`config.mk`:
```
export PLATFORM = asap7
export DESIGN_NAME = microstore_sequencer
export DESIGN_NICKNAME = d
export VERILOG_FILES = /design/src/rtl/seq_pkg.sv /design/src/rtl/cond_mux.sv /design/src/rtl/microstore_sequencer.sv
export SDC_FILE = /design/constraint.sdc
export NUM_CORES = 1
export LEC_CHECK = 0
export ABC_CLOCK_PERIOD_IN_PS = 685
export BUFFER_PORTS_ARGS = -buffer_cell BUFx2_ASAP7_75t_R
export CAP_MARGIN = 10
export CORE_ASPECT_RATIO = 1.75
export CORE_MARGIN = 1.5
export CORE_UTILIZATION = 58
export CORNER = TC
export DETAILED_ROUTE_END_ITERATION = 8
export GPL_ROUTABILITY_DRIVEN = 0
export GPL_TIMING_DRIVEN = 1
export PLACE_DENSITY_LB_ADDON = 0.25
export SYNTH_ARGS = -nofsm -noshare
export SYNTH_HDL_FRONTEND = slang
export SYNTH_SLANG_ARGS = --single-unit
```
`constraint.sdc`:
```
# times in ps, capacitances in fF
create_clock -name clk -period 685 [get_ports clk]
set_clock_uncertainty 5 [all_clocks]
set_input_delay 0 -clock clk [delete_from_list [all_inputs] [get_ports clk]]
set_output_delay 0 -clock clk [all_outputs]
set_load 0.5 [all_outputs]
```
`src/rtl/seq_pkg.sv`:
```
// ============================================================================
//  seq_pkg
//  Shared constants for the microstore next-state sequencer.
//  Revision: 1.0
// ============================================================================
`default_nettype none

package seq_pkg;

  typedef enum logic [2:0] {
    NS_DECODE = 3'b000,
    NS_FETCH  = 3'b001,
    NS_JUMP   = 3'b010,
    NS_INC    = 3'b011,
    NS_CBR    = 3'b100,
    NS_CWAIT  = 3'b101,
    NS_CDEC   = 3'b110,
    NS_HALT   = 3'b111
  } ns_ctrl_e;

  localparam logic [1:0] COND_MOC   = 2'd0;
  localparam logic [1:0] COND_BR    = 2'd1;
  localparam logic [1:0] COND_TRAP  = 2'd2;
  localparam logic [1:0] COND_ANNUL = 2'd3;

  localparam logic [7:0] DEFAULT_RESET_STATE = 8'd0;
  localparam logic [7:0] DEFAULT_FETCH_STATE = 8'd1;
  localparam logic [7:0] DEFAULT_TRAP_STATE  = 8'd240;

endpackage

`default_nettype wire

```
`src/rtl/cond_mux.sv`:
```
// ============================================================================
//  cond_mux
//  Selects one condition source and applies the microinstruction inversion.
//  Revision: 1.0
// ============================================================================
`default_nettype none

module cond_mux
  import seq_pkg::*;
(
  input  logic       inv,
  input  logic [1:0] cond_sel,
  input  logic [3:0] cond_in,
  output logic       cond_out
);

  logic selected;

  always_comb begin
    selected = 1'b0;
    unique case (cond_sel)
      COND_MOC:   selected = cond_in[COND_MOC];
      COND_BR:    selected = cond_in[COND_BR];
      COND_TRAP:  selected = cond_in[COND_TRAP];
      COND_ANNUL: selected = cond_in[COND_ANNUL];
      default:    selected = 1'b0;
    endcase
  end

  assign cond_out = selected ^ inv;

endmodule

`default_nettype wire

```
`src/rtl/microstore_sequencer.sv`:
```
// ============================================================================
//  microstore_sequencer
//  Next microstore address sequencer; optional CWAIT watchdog via SEQ_TIMEOUT_EN.
//  Revision: 1.0
// ============================================================================
`default_nettype none

module microstore_sequencer
  import seq_pkg::*;
#(
  parameter int               ADDR_W      = 8,
  parameter logic [ADDR_W-1:0] RESET_STATE = ADDR_W'(DEFAULT_RESET_STATE),
  parameter logic [ADDR_W-1:0] FETCH_STATE = ADDR_W'(DEFAULT_FETCH_STATE),
  parameter logic [ADDR_W-1:0] TRAP_STATE  = ADDR_W'(DEFAULT_TRAP_STATE),
  parameter int               TIMEOUT_CYC = 16
) (
  input  logic              clk,
  input  logic              reset,
  input  logic [2:0]        n_ctrl,
  input  logic              inv,
  input  logic [1:0]        cond_sel,
  input  logic [3:0]        cond_in,
  input  logic [ADDR_W-1:0] cr_addr,
  input  logic [ADDR_W-1:0] enc_addr,
  output logic [ADDR_W-1:0] state,
  output logic              cond_out,
  output logic              stall,
  output logic              timeout
);

  logic              c;
  logic [ADDR_W-1:0] state_inc;
  logic [ADDR_W-1:0] next_state;

  cond_mux u_cond_mux (
    .inv      (inv),
    .cond_sel (cond_sel),
    .cond_in  (cond_in),
    .cond_out (c)
  );

  assign cond_out  = c;
  assign state_inc = state + ADDR_W'(1);
  assign stall     = (ns_ctrl_e'(n_ctrl) == NS_CWAIT) && !c;

  always_comb begin
    next_state = state;
    unique case (ns_ctrl_e'(n_ctrl))
      NS_DECODE: next_state = enc_addr;
      NS_FETCH:  next_state = FETCH_STATE;
      NS_JUMP:   next_state = cr_addr;
      NS_INC:    next_state = state_inc;
      NS_CBR:    next_state = c ? cr_addr : state_inc;
      NS_CWAIT:  next_state = c ? state_inc : state;
      NS_CDEC:   next_state = c ? enc_addr : state_inc;
      NS_HALT:   next_state = state;
      default:   next_state = state;
    endcase
  end

`ifdef SEQ_TIMEOUT_EN
  logic [7:0] wd_cnt;
  logic       wd_fire;

  // Fires on the edge that would complete TIMEOUT_CYC consecutive stalls;
  // a condition arriving on that edge clears stall and so wins.
  assign wd_fire = stall && (wd_cnt == 8'(TIMEOUT_CYC - 1));

  always_ff @(posedge clk) begin
    if (reset) begin
      state   <= RESET_STATE;
      timeout <= 1'b0;
      wd_cnt  <= 8'd0;
    end else if (wd_fire) begin
      state   <= TRAP_STATE;
      timeout <= 1'b1;
      wd_cnt  <= 8'd0;
    end else begin
      state   <= next_state;
      timeout <= 1'b0;
      wd_cnt  <= stall ? wd_cnt + 8'd1 : 8'd0;
    end
  end
`else
  logic unused_cfg;
  assign unused_cfg = ^{TRAP_STATE, 32'(TIMEOUT_CYC)};
  assign timeout    = 1'b0;

  always_ff @(posedge clk) begin
    if (reset) begin
      state <= RESET_STATE;
    end else begin
      state <= next_state;
    end
  end
`endif

endmodule

`default_nettype wire
```
==> impl_metrics.csv, run 1 <==
group,metric,value,unit
finish,antenna_cells,0,
job,drv_cap,0,
global_routing,use_m3,0.2002,
finish,most-common-layout-cells,"BUFx2 (41), AO21x1 (22), OR3x1 (15), INVx1 (14)",
worst_setup_path,required,716,ps
drt,drt-total-wl,551,microns
worst_setup_path,cp.arrival,366,ps
drt,dr.pass1.iters,4,
finish,nets,232,
die,num_rows,27,
drt,vias,1954,
placed_design,hpwl,422.6,microns
yosys,avgSynthCellArea,0.1061,sq um
drt,wl_m3,305,microns
drt,ant_nets,0,
sta,hold_viol,0,
clocking,cts_resized,0,
sta,min_period,334.2,ps
worst_setup_path,crit_fanout,9,
clocking,h-tree-depth,1,
outcome,status,"finished clean",
clocking,clock_sinks,8,
finish,largest_reg_flops,8,
sta,rsz0062_at_grt,"false",
die,start_util,0.6071,
finish,drive_above_1_share,0.4307,
yosys,synthFlopType,"DFFHQNx1",
finish,final_common_cell,"BUFx2",
yosys,syn-cell-area,18.88,sq um
clocking,numCtsBuffers,3,
global_routing,grt_busiest_layer,"M3",
sta,fin_crit_sh,0.4879,
drt,drcViolationCount,0,
worst_setup_path,critical_path_class,"reg2reg",
clocking,cts-root-buf,"BUFx2",
power_and_ir_drop,peakVddDrop,879.7,uV
die,io_pins,39,
global_routing,grt_use_total,0.08835,
die,fp.dieW,7.313,microns
yosys,ys_types,33,
global_routing,grt_start_max_net_pins,19,
sta,slew_violations,0,
hold_path,min_path_type,"in2reg",
drt,drt_iter0_drc,64,
worst_setup_path,critPathCaptureType,"flop",
sta,relSlewSlack,0.5737,
sta,tns,0,ps
finish,area_growth,16.14,%
die,core,31.10,sq um
yosys,yosysSeqAreaShare,0.1236,
global_routing,use_m4,0.02461,
clocking,clk_pin_slew_worst_paths,18,ps
placed_design,port_buffers,37,
clocking,insertion_delay,39,ps
die,die_area,77.14,sq um
clocking,cts_tree,"built",
yosys,ys_warn_count,1,
worst_setup_path,start_kind,"flop",
yosys,async_flop_share,0,
sta,worst_slew_pin_slew,136.4,ps
drt,drt-wirelength-per-cell,2.152,microns
finish,largest_register,"state",
drt,dr_wl_m4,67,microns
drt,via_per_inst,7.633,
sta,holdWs,15.08,ps
power_and_ir_drop,leakagePower,17.39,nW
global_routing,grt_pass1_wl,860,microns
drt,wl_m2,145,microns
finish,largest_registers,"state: 8 flops",
global_routing,grt_overflow,0,
power_and_ir_drop,powerDensity,2738,nW/um^2
yosys,synth_nets,206,
sta,fmax,2.992,GHz
yosys,ys_seq_elements,8,
yosys,synth_cells,178,
global_routing,m2_usage,0.1597,
sta,setup_viol_count_final,0,
global_routing,grt_pass1_vias,1924,
clocking,cts_buffer_depth,2,
die,die_h,10.55,microns
## per-stage QoR
stage	std cells	worst slack, ps	util	power, mW	instance area (sq um)
6_report	256	350.8	0.7051	0.06004	21.93
5_1_grt	256	345.3	0.7051	0.06153	21.93
4_1_cts	256	353.3	0.7051	0.05926	21.93
3_5_place_dp	252	354.6	0.6957	0.05010	21.64
3_3_place_gp	252	358.2	0.6957	0.04922	21.64
2_1_floorplan	178	371.6	-	0.04458	18.88
## layout make-up
type | count | area [sq um]
sequential | 8 | 2.333
inverter | 15 | 0.6707
multi-input combinational | 137 | 14.32
clock buffer | 3 | 0.2187
tie | 1 | 0.04374
timing repair buffer | 38 | 2.770
tap | 54 | 1.575
fill | 194 | 9.171
## worst max-delay path: stages (launching register included)
cell and delay (ps):
DFFHQNx1 78, OR5x2 68, OR3x1 40, XNOR2x1 28
OR4x1 38, OA211x2 37, OA221x2 36
## worst paths after layout
kind | depth (start not counted) | to | slack, ps | start
hold reg to reg | 2 | state[4]$_SDFFE_PP0P_ | 80 | state[4]$_SDFFE_PP0P_
setup / recovery | 6 | state[7]$_SDFFE_PP0P_ | 351 | state[0]$_SDFFE_PP0P_
setup reg to reg | 6 | state[7]$_SDFFE_PP0P_ | 351 | state[0]$_SDFFE_PP0P_
hold / removal | 4 | state[3]$_SDFFE_PP0P_ | 15 | reset
## layer usage
metal	up-vias	share of wire
M1	720	-
M2	1004	0.26
M3	190	0.55
M4	40	0.12
M5	0	0.058
M6	0	0
M7	-	0
## repair_timing
action | in CTS | in global routing
hold buffers | 1 | 0
hold endpoints to repair | 1 | 0
setup buffers | 0 | 0
## kinds of logic (layout without fill, tap and decap cells)
logic type | count (synthesis) | count (layout) | share of synthesized area
AOI/OAI and AO/OA | 65 | 65 | 0.3853
xor gates and xnor gates | 5 | 5 | 0.04324
buffers and inverters | 32 | 56 | 0.1158
DFF | 8 | 8 | 0.1236
other | 1 | 1 | 0.002317
and+or+nand+nor | 67 | 67 | 0.3297
## where the power goes
group / switching, mW / leakage [nW] / internal [mW]
clock network: 0.00540 / 0.205 / 0.00450
logic: 0.0156 / 15.4 / 0.0165
registers: 0.00220 / 1.81 / 0.0158
total: 0.0232 / 17.4 / 0.0368
## synthesized netlist by cell type (7+ instances only)
cell type	number	area, sq um
OA211x2	12	1.400
INVx1	14	0.6124
NOR2x1	8	0.6998
DFFHQNx1	8	2.333
AND2x2	7	0.6124
AND3x1	11	0.9623
OR3x1	15	1.312
BUFx2	8	0.5832
AO32x1	8	0.9331
AO21x1	22	1.925
OA21x2	12	1.225
NAND2x1	7	0.6124
AND4x1	7	0.7144
(Power assumes the default switching activity.)
==> inputs of run 2 (changes only) <==
--- a/config.mk
+++ b/config.mk
@@ -5,12 +5,12 @@
 export SDC_FILE = /design/constraint.sdc
 export NUM_CORES = 1
 export LEC_CHECK = 0
-export ABC_CLOCK_PERIOD_IN_PS = 685
+export ABC_CLOCK_PERIOD_IN_PS = 290
 export BUFFER_PORTS_ARGS = -buffer_cell BUFx2_ASAP7_75t_R
 export CAP_MARGIN = 10
 export CORE_ASPECT_RATIO = 1.75
 export CORE_MARGIN = 1.5
-export CORE_UTILIZATION = 58
+export CORE_UTILIZATION = 49
 export CORNER = TC
 export DETAILED_ROUTE_END_ITERATION = 8
 export GPL_ROUTABILITY_DRIVEN = 0
==> constraint.sdc (replaced) <==
# times in ps, capacitances in fF
create_clock -name clk -period 290 [get_ports clk]
set_clock_uncertainty 5 [all_clocks]
set_input_delay 0 -clock clk [delete_from_list [all_inputs] [get_ports clk]]
set_output_delay 0 -clock clk [all_outputs]
set_load 0.5 [all_outputs]
==> run 2 against run 1 <==
The flow now finishes with violations (setup timing). Clock-buffer cell count did not move. Utilization decreased by 5.6 points. Global-route usage fell by 1.3 points. Critical endpoint unchanged. Non-clock buffer count rose by 17. Sequential power is 120% higher. Power is 150% higher. Clock power is 120% higher. Fmax is 11% higher. Cell count grew 8.2%. Setup slack worse by 360 ps.
==> impl_metrics.csv, run 2 (same netlist as run 1, synthesis figures left out) <==
group,metric,value,unit
sta,tns,-18.04,ps
die,die_h,11.21,microns
placed_design,place_ws,-5.881,ps
clocking,cts_resized,0,
outcome,failed_checks,"setup timing",
drt,drt-total-wl,531,microns
worst_setup_path,cp.arrival,328,ps
sta,hold_viol,0,
finish,largest_register,"state",
sta,worst_slew_pin_slew,122.1,ps
finish,multi_input_comb_area,14.32,sq um
worst_setup_path,cp_cell_sequence,"OR5x2 -> OR3x1 -> XNOR2x1 -> OR4x1 -> OA211x2 -> OA221x2",
sta,relSlewSlack,0.6185,
drt,via_per_inst,6.924,
finish,most-common-layout-cells,"BUFx2 (41), AO21x1 (22), BUFx3 (16), OR3x1 (15), INVx1 (14)",
worst_setup_path,reg2reg_depth,6,
clocking,insertion_delay,38,ps
global_routing,grt_overflow,0,
power_and_ir_drop,leakagePower,20.02,nW
placed_design,dpl-instance-area,22.86,sq um
finish,final_util,0.6488,
drt,wl_m2,158,microns
global_routing,grt_pass1_vias,1860,
finish,seq_area,2.333,sq um
die,fp.dieW,7.692,microns
clocking,clk_pin_slew_worst_paths,17,ps
worst_setup_path,required,318,ps
drt,vias,1918,
clocking,cts_tree,"built",
hold_path,min_path_type,"in2reg",
finish,antenna_cells,0,
clocking,clock_sinks,8,
drt,wl_m3,294,microns
worst_setup_path,critical_path_class,"reg2reg",
clocking,h-tree-depth,1,
drt,ant_nets,0,
sta,rsz0062_at_grt,"true",
worst_setup_path,start_kind,"flop",
die,start_util,0.5192,
placed_design,hpwl,431.5,microns
die,io_pins,39,
placed_design,port_buffers,37,
finish,final_common_cell,"BUFx2",
finish,nets,249,
finish,area_growth,24.94,%
finish,largest_reg_flops,8,
drt,dr_wl_m4,58,microns
power_and_ir_drop,peakVddDrop,2879,uV
worst_setup_path,slowest_stage,"OR5x2",
hold_path,holdPathStages,4,
job,drv_cap,0,
finish,nFillCells,222,
die,die_area,86.24,sq um
die,num_rows,29,
power_and_ir_drop,powerDensity,6287,nW/um^2
worst_setup_path,critPathCaptureType,"flop",
die,core,36.36,sq um
outcome,status,"complete, but fails checks",
sta,min_period,299.8,ps
clocking,cts-root-buf,"BUFx2",
drt,drt_iter0_drc,86,
global_routing,grt_pass1_wl,862,microns
sta,fin_crit_sh,1.034,
finish,fin_area,23.59,sq um
drt,drt-wirelength-per-cell,1.917,microns
clocking,numCtsBuffers,3,
finish,drive_above_1_share,0.4749,
sta,slew_violations,0,
worst_setup_path,cp_slowest_stage_delay,59,ps
drt,dr.pass1.iters,2,
drt,drcViolationCount,0,
clocking,cts_buffer_depth,2,
sta,setup_viol_count_final,2,
sta,fmax,3.336,GHz
sta,setup_ws,-9.780,ps
global_routing,grt_use_total,0.07515,
worst_setup_path,crit_fanout,3,
global_routing,grt_start_max_net_pins,18,
finish,largest_registers,"state: 8 flops",
run 2: cell type report:
class                      count  share of cell area
multi-input combinational    137              0.6069
timing repair buffer          55              0.1829
sequential                     8             0.09889
tap                           58             0.07169
inverter                      15             0.02843
clock buffer                   3            0.009271
tie                            1            0.001854
run 2: repair_timing:
action | in CTS | in global routing
hold buffers | 1 | 0
setup buffers | 2 | 3
endpoints found under the hold margin | 4 | 0
setup endpoints to repair | 3 | 4
cloned | 0 | 0
pin swaps | 2 | 4
run 2: path summary, 6_finish.rpt:
check	start	endpoint	slack (ps)
worst max-delay path	state[3]$_SDFFE_PP0P_	state[7]$_SDFFE_PP0P_	-10
worst min-delay path	reset	state[2]$_SDFFE_PP0P_	16
worst max register to register	state[3]$_SDFFE_PP0P_	state[7]$_SDFFE_PP0P_	-10
worst min register to register	state[2]$_SDFFE_PP0P_	state[2]$_SDFFE_PP0P_	87
run 2: through the flow:
stage | std cells | total power, mW | hold WS, ps
3_3_place_gp | 268 | 0.1217 | 41.66
6_report | 277 | 0.1483 | 16.18
4_1_cts | 274 | 0.1458 | 15.41
2_1_floorplan | 178 | 0.1053 | 30.55
3_5_place_dp | 268 | 0.1232 | 41.79
5_1_grt | 277 | 0.1534 | 16.23
run 2: metal layers:
metal / GRT usage / vias up / share of wire
M7: 0 / - / 0
M3: 0.1758 / 140 / 0.55
M6: 0 / 0 / 0
M4: 0.02160 / 23 / 0.11
M1: - / 753 / -
M5: 0.02112 / 2 / 0.036
M2: 0.1383 / 1000 / 0.30
run 2: critical path: cells and delay by family, from the launching register on:
family,cells,cell delay [ps]
compound gates,2,73
flops,1,55
simple gates,3,134
xor+xnor,1,28
run 2: power by group:
part / internal, mW / switching [mW] / leakage (nW)
Sequential: 0.0374 / 0.00218 / 1.81
Clock: 0.0106 / 0.0113 / 0.205
Combinational: 0.0460 / 0.0408 / 18.0
==> inputs of run 3 (changes only) <==
--- a/config.mk
+++ b/config.mk
@@ -5,6 +5,7 @@
 export SDC_FILE = /design/constraint.sdc
 export NUM_CORES = 1
 export LEC_CHECK = 0
+export ABC_AREA = 1
 export ABC_CLOCK_PERIOD_IN_PS = 290
 export BUFFER_PORTS_ARGS = -buffer_cell BUFx2_ASAP7_75t_R
 export CAP_MARGIN = 10
==> run 3 against run 2 <==
Non-clock buffer count is 9 lower. Critical path depth grew 4. Clock-buffer cell count did not move. The run now ends clean. Power is 5.7% lower. Sequential share of layout area down 0.28 points. Sequential cell count is the same.
==> impl_metrics.csv, run 3 <==
group,metric,value,unit
job,drv_cap,0,
drt,dr.pass1.iters,2,
global_routing,grt_start_max_net_pins,17,
yosys,synthFlopType,"DFFHQNx1",
worst_setup_path,required,309,ps
placed_design,port_buffers,37,
yosys,yosysSeqAreaShare,0.1203,
global_routing,grt_overflow,0,
finish,fin_area,24.28,sq um
yosys,synthTopCellsByCount,"NAND2x1 (38), AOI21x1 (34), INVx1 (28)",
yosys,synth_comb_area_leader,"compound AO/OA/AOI/OAI gates",
power_and_ir_drop,netSwitchingFraction,0.4307,
yosys,synth_top_cell_by_area,"AOI21x1",
yosys,yosys.area_share.simple,0.3271,
worst_setup_path,crit_top_cell,"NAND2x1",
power_and_ir_drop,intPower,0.07963,mW
power_and_ir_drop,switching_power,0.06025,mW
finish,nets,261,
yosys,avgSynthCellArea,0.1031,sq um
clocking,clk_pin_slew_worst_paths,15,ps
worst_setup_path,reg2reg_to,"state[6]$_SDFFE_PP0P_",
drt,vias,1636,
yosys,ys_top_cells_by_area,"AOI21x1 (20%), NAND2x1 (17%), DFFHQNx1 (12%), OAI21x1 (11%), NOR2x1 (8.1%)",
clocking,cts_hold_buffers,3,
sta,hold_viol,0,
drt,via_per_inst,5.622,
finish,largest_registers,"state: 8 flops",
die,fp.dieW,7.755,microns
hold_path,hold_end,"state[0]$_SDFFE_PP0P_",
power_and_ir_drop,pwr-share-comb,0.567,
power_and_ir_drop,powerDensity,5763,nW/um^2
yosys,synth_fa_ha_area_frac,0,
power_and_ir_drop,pwr-share-clk,0.151,
clocking,cts_buffer_depth,2,
hold_path,min_path_type,"in2reg",
sta,rsz0062_at_grt,"false",
worst_setup_path,cp_cell_sequence,"NOR2x1 -> NAND2x1 -> INVx1 -> NAND2x1 -> NAND2x1 -> AOI21x1 -> NOR2x1 -> AOI21x1 -> NAND2x1 -> AOI21x1",
die,die_h,11.32,microns
die,core,38.05,sq um
drt,drt-total-wl,435,microns
hold_path,holdPathStages,5,
yosys,synth_compound_area_frac,0.4150,
power_and_ir_drop,leakagePower,18.07,nW
yosys,synth_top_area_frac,0.2045,
worst_setup_path,critical_path_class,"reg2reg",
clocking,h-tree-depth,1,
sta,min_period,274.2,ps
drt,drcViolationCount,0,
global_routing,grt_use_total,0.06399,
yosys,ys_warn_count,1,
die,num_rows,30,
sta,setup_viol_count_final,0,
worst_setup_path,worst-path-stages,10,
power_and_ir_drop,peakVddDrop,2007,uV
clocking,cts_tree,"built",
global_routing,grt_pass1_wl,721,microns
clocking,insertion_delay,37,ps
worst_setup_path,critPathCaptureType,"flop",
sta,fin_crit_sh,0.9456,
worst_setup_path,crit_buf_inv,1,
clocking,cts_resized,0,
yosys,synth_cells,188,
sta,worst_slew_pin_slew,107.3,ps
drt,drt_iter0_drc,25,
worst_setup_path,crit_family,"simple AND/OR/NAND/NOR gates",
sta,relSlewSlack,0.6645,
sta,tns,0,ps
die,start_util,0.5096,
power_and_ir_drop,power,0.1399,mW
hold_path,min_from,"enc_addr[0]",
worst_setup_path,cp.arrival,293,ps
finish,drive_above_1_share,0.2900,
sta,fmax,3.647,GHz
global_routing,grt_pass1_vias,1697,
placed_design,hpwl,380.2,microns
worst_setup_path,timing.rr.start,"state[1]$_SDFFE_PP0P_",
worst_setup_path,cp_slowest_stage_delay,62,ps
sta,holdWs,1.484,ps
power_and_ir_drop,pwr-share-seq,0.282,
die,die_area,87.79,sq um
clocking,numCtsBuffers,3,
clocking,cts_setup_buffers,0,
sta,slew_violations,0,
yosys,async_flop_share,0,
worst_setup_path,reg2reg_depth,10,
yosys,ys_types,22,
die,io_pins,39,
drt,ant_nets,0,
yosys,ys_seq_elements,8,
placed_design,dpl-instance-area,23.84,sq um
worst_setup_path,crit_fanout,4,
worst_setup_path,slowest_stage,"DFFHQNx1",
finish,largest_register,"state",
finish,area_growth,25.19,%
clocking,cts-root-buf,"BUFx2",
yosys,synth.most_common_cell,"NAND2x1",
finish,final_common_cell,"BUFx2",
drt,drt-wirelength-per-cell,1.495,microns
yosys,synth_nets,216,
finish,most-common-layout-cells,"BUFx2 (43), NAND2x1 (38), AOI21x1 (34), INVx1 (28)",
yosys,syn-cell-area,19.39,sq um
finish,antenna_cells,0,
worst_setup_path,r2r_slack,16,ps
finish,largest_reg_flops,8,
worst_setup_path,start_kind,"flop",
outcome,status,"finished clean",
finish,nFillCells,260,
clocking,clock_sinks,8,
yosys,synthXorXnorAreaFrac,0.04135,
run 3: worst reg2reg max path: stages (launching register included):
cell and delay [ps]:
DFFHQNx1 62, NOR2x1 26, NAND2x1 31, INVx1 21, NAND2x1 20, NAND2x1 16
AOI21x1 21, NOR2x1 16, AOI21x1 18, NAND2x1 13, AOI21x1 12
run 3: kinds of logic (layout without fill, tap and decap cells):
kind of cell / after synthesis / count (layout)
DFF: 8 / 8
buffers and inverters: 35 / 78
AOI/OAI and AO/OA: 68 / 68
and+or+nand+nor: 71 / 71
other: 1 / 1
xor gates and xnor gates: 5 / 5
run 3: area by class of cell:
cell class	count	area [sq um]	share of cell area
clock buffer	3	0.2187	0.009009
multi-input combinational	144	15.19	0.6258
inverter	29	1.298	0.05345
timing repair buffer	46	3.441	0.1417
tie	1	0.04374	0.001802
sequential	8	2.333	0.09610
tap	60	1.750	0.07207
run 3: worst max-delay path by stage:
stage | end | from
after floorplan | state[6]$_SDFFE_PP0P_ | state[0]$_SDFFE_PP0P_
after global placement | state[6]$_SDFFE_PP0P_ | state[1]$_SDFFE_PP0P_
after detailed placement | state[6]$_SDFFE_PP0P_ | state[1]$_SDFFE_PP0P_
after CTS | state[6]$_SDFFE_PP0P_ | state[1]$_SDFFE_PP0P_
after global routing | state[6]$_SDFFE_PP0P_ | state[1]$_SDFFE_PP0P_
final | state[6]$_SDFFE_PP0P_ | state[1]$_SDFFE_PP0P_
run 3: per-stage QoR:
step,cells,utilization,worst slack [ps]
finish,291,0.6379,15.78
global route,291,0.6379,3.579
CTS,291,0.6379,14.36
detailed placement,285,0.6264,10.79
global placement,285,0.6264,16.79
floorplan,188,-,19.49
run 3: power by group through the flow:
| stage | clock, mW | combinational (mW) | sequential [mW] |
|---|---|---|---|
| after global routing | 0.0226 | 0.0836 | 0.0397 |
| after CTS | 0.0215 | 0.0797 | 0.0395 |
| final | 0.0211 | 0.0793 | 0.0395 |
| after floorplan | 0 | 0.0584 | 0.0407 |
| after global placement | 0 | 0.0784 | 0.0405 |
| after detailed placement | 0 | 0.0787 | 0.0405 |
run 3: per-layer routing:
| metal | vias to the layer above | global-route usage | routed length (microns) |
|---|---|---|---|
| M1 | 698 | - | - |
| M2 | 852 | 0.09925 | 130 |
| M3 | 64 | 0.1579 | 248 |
| M4 | 22 | 0.01958 | 30 |
| M5 | 0 | 0.02836 | 25 |
| M6 | 0 | 0 | 0 |
| M7 | - | 0 | 0 |
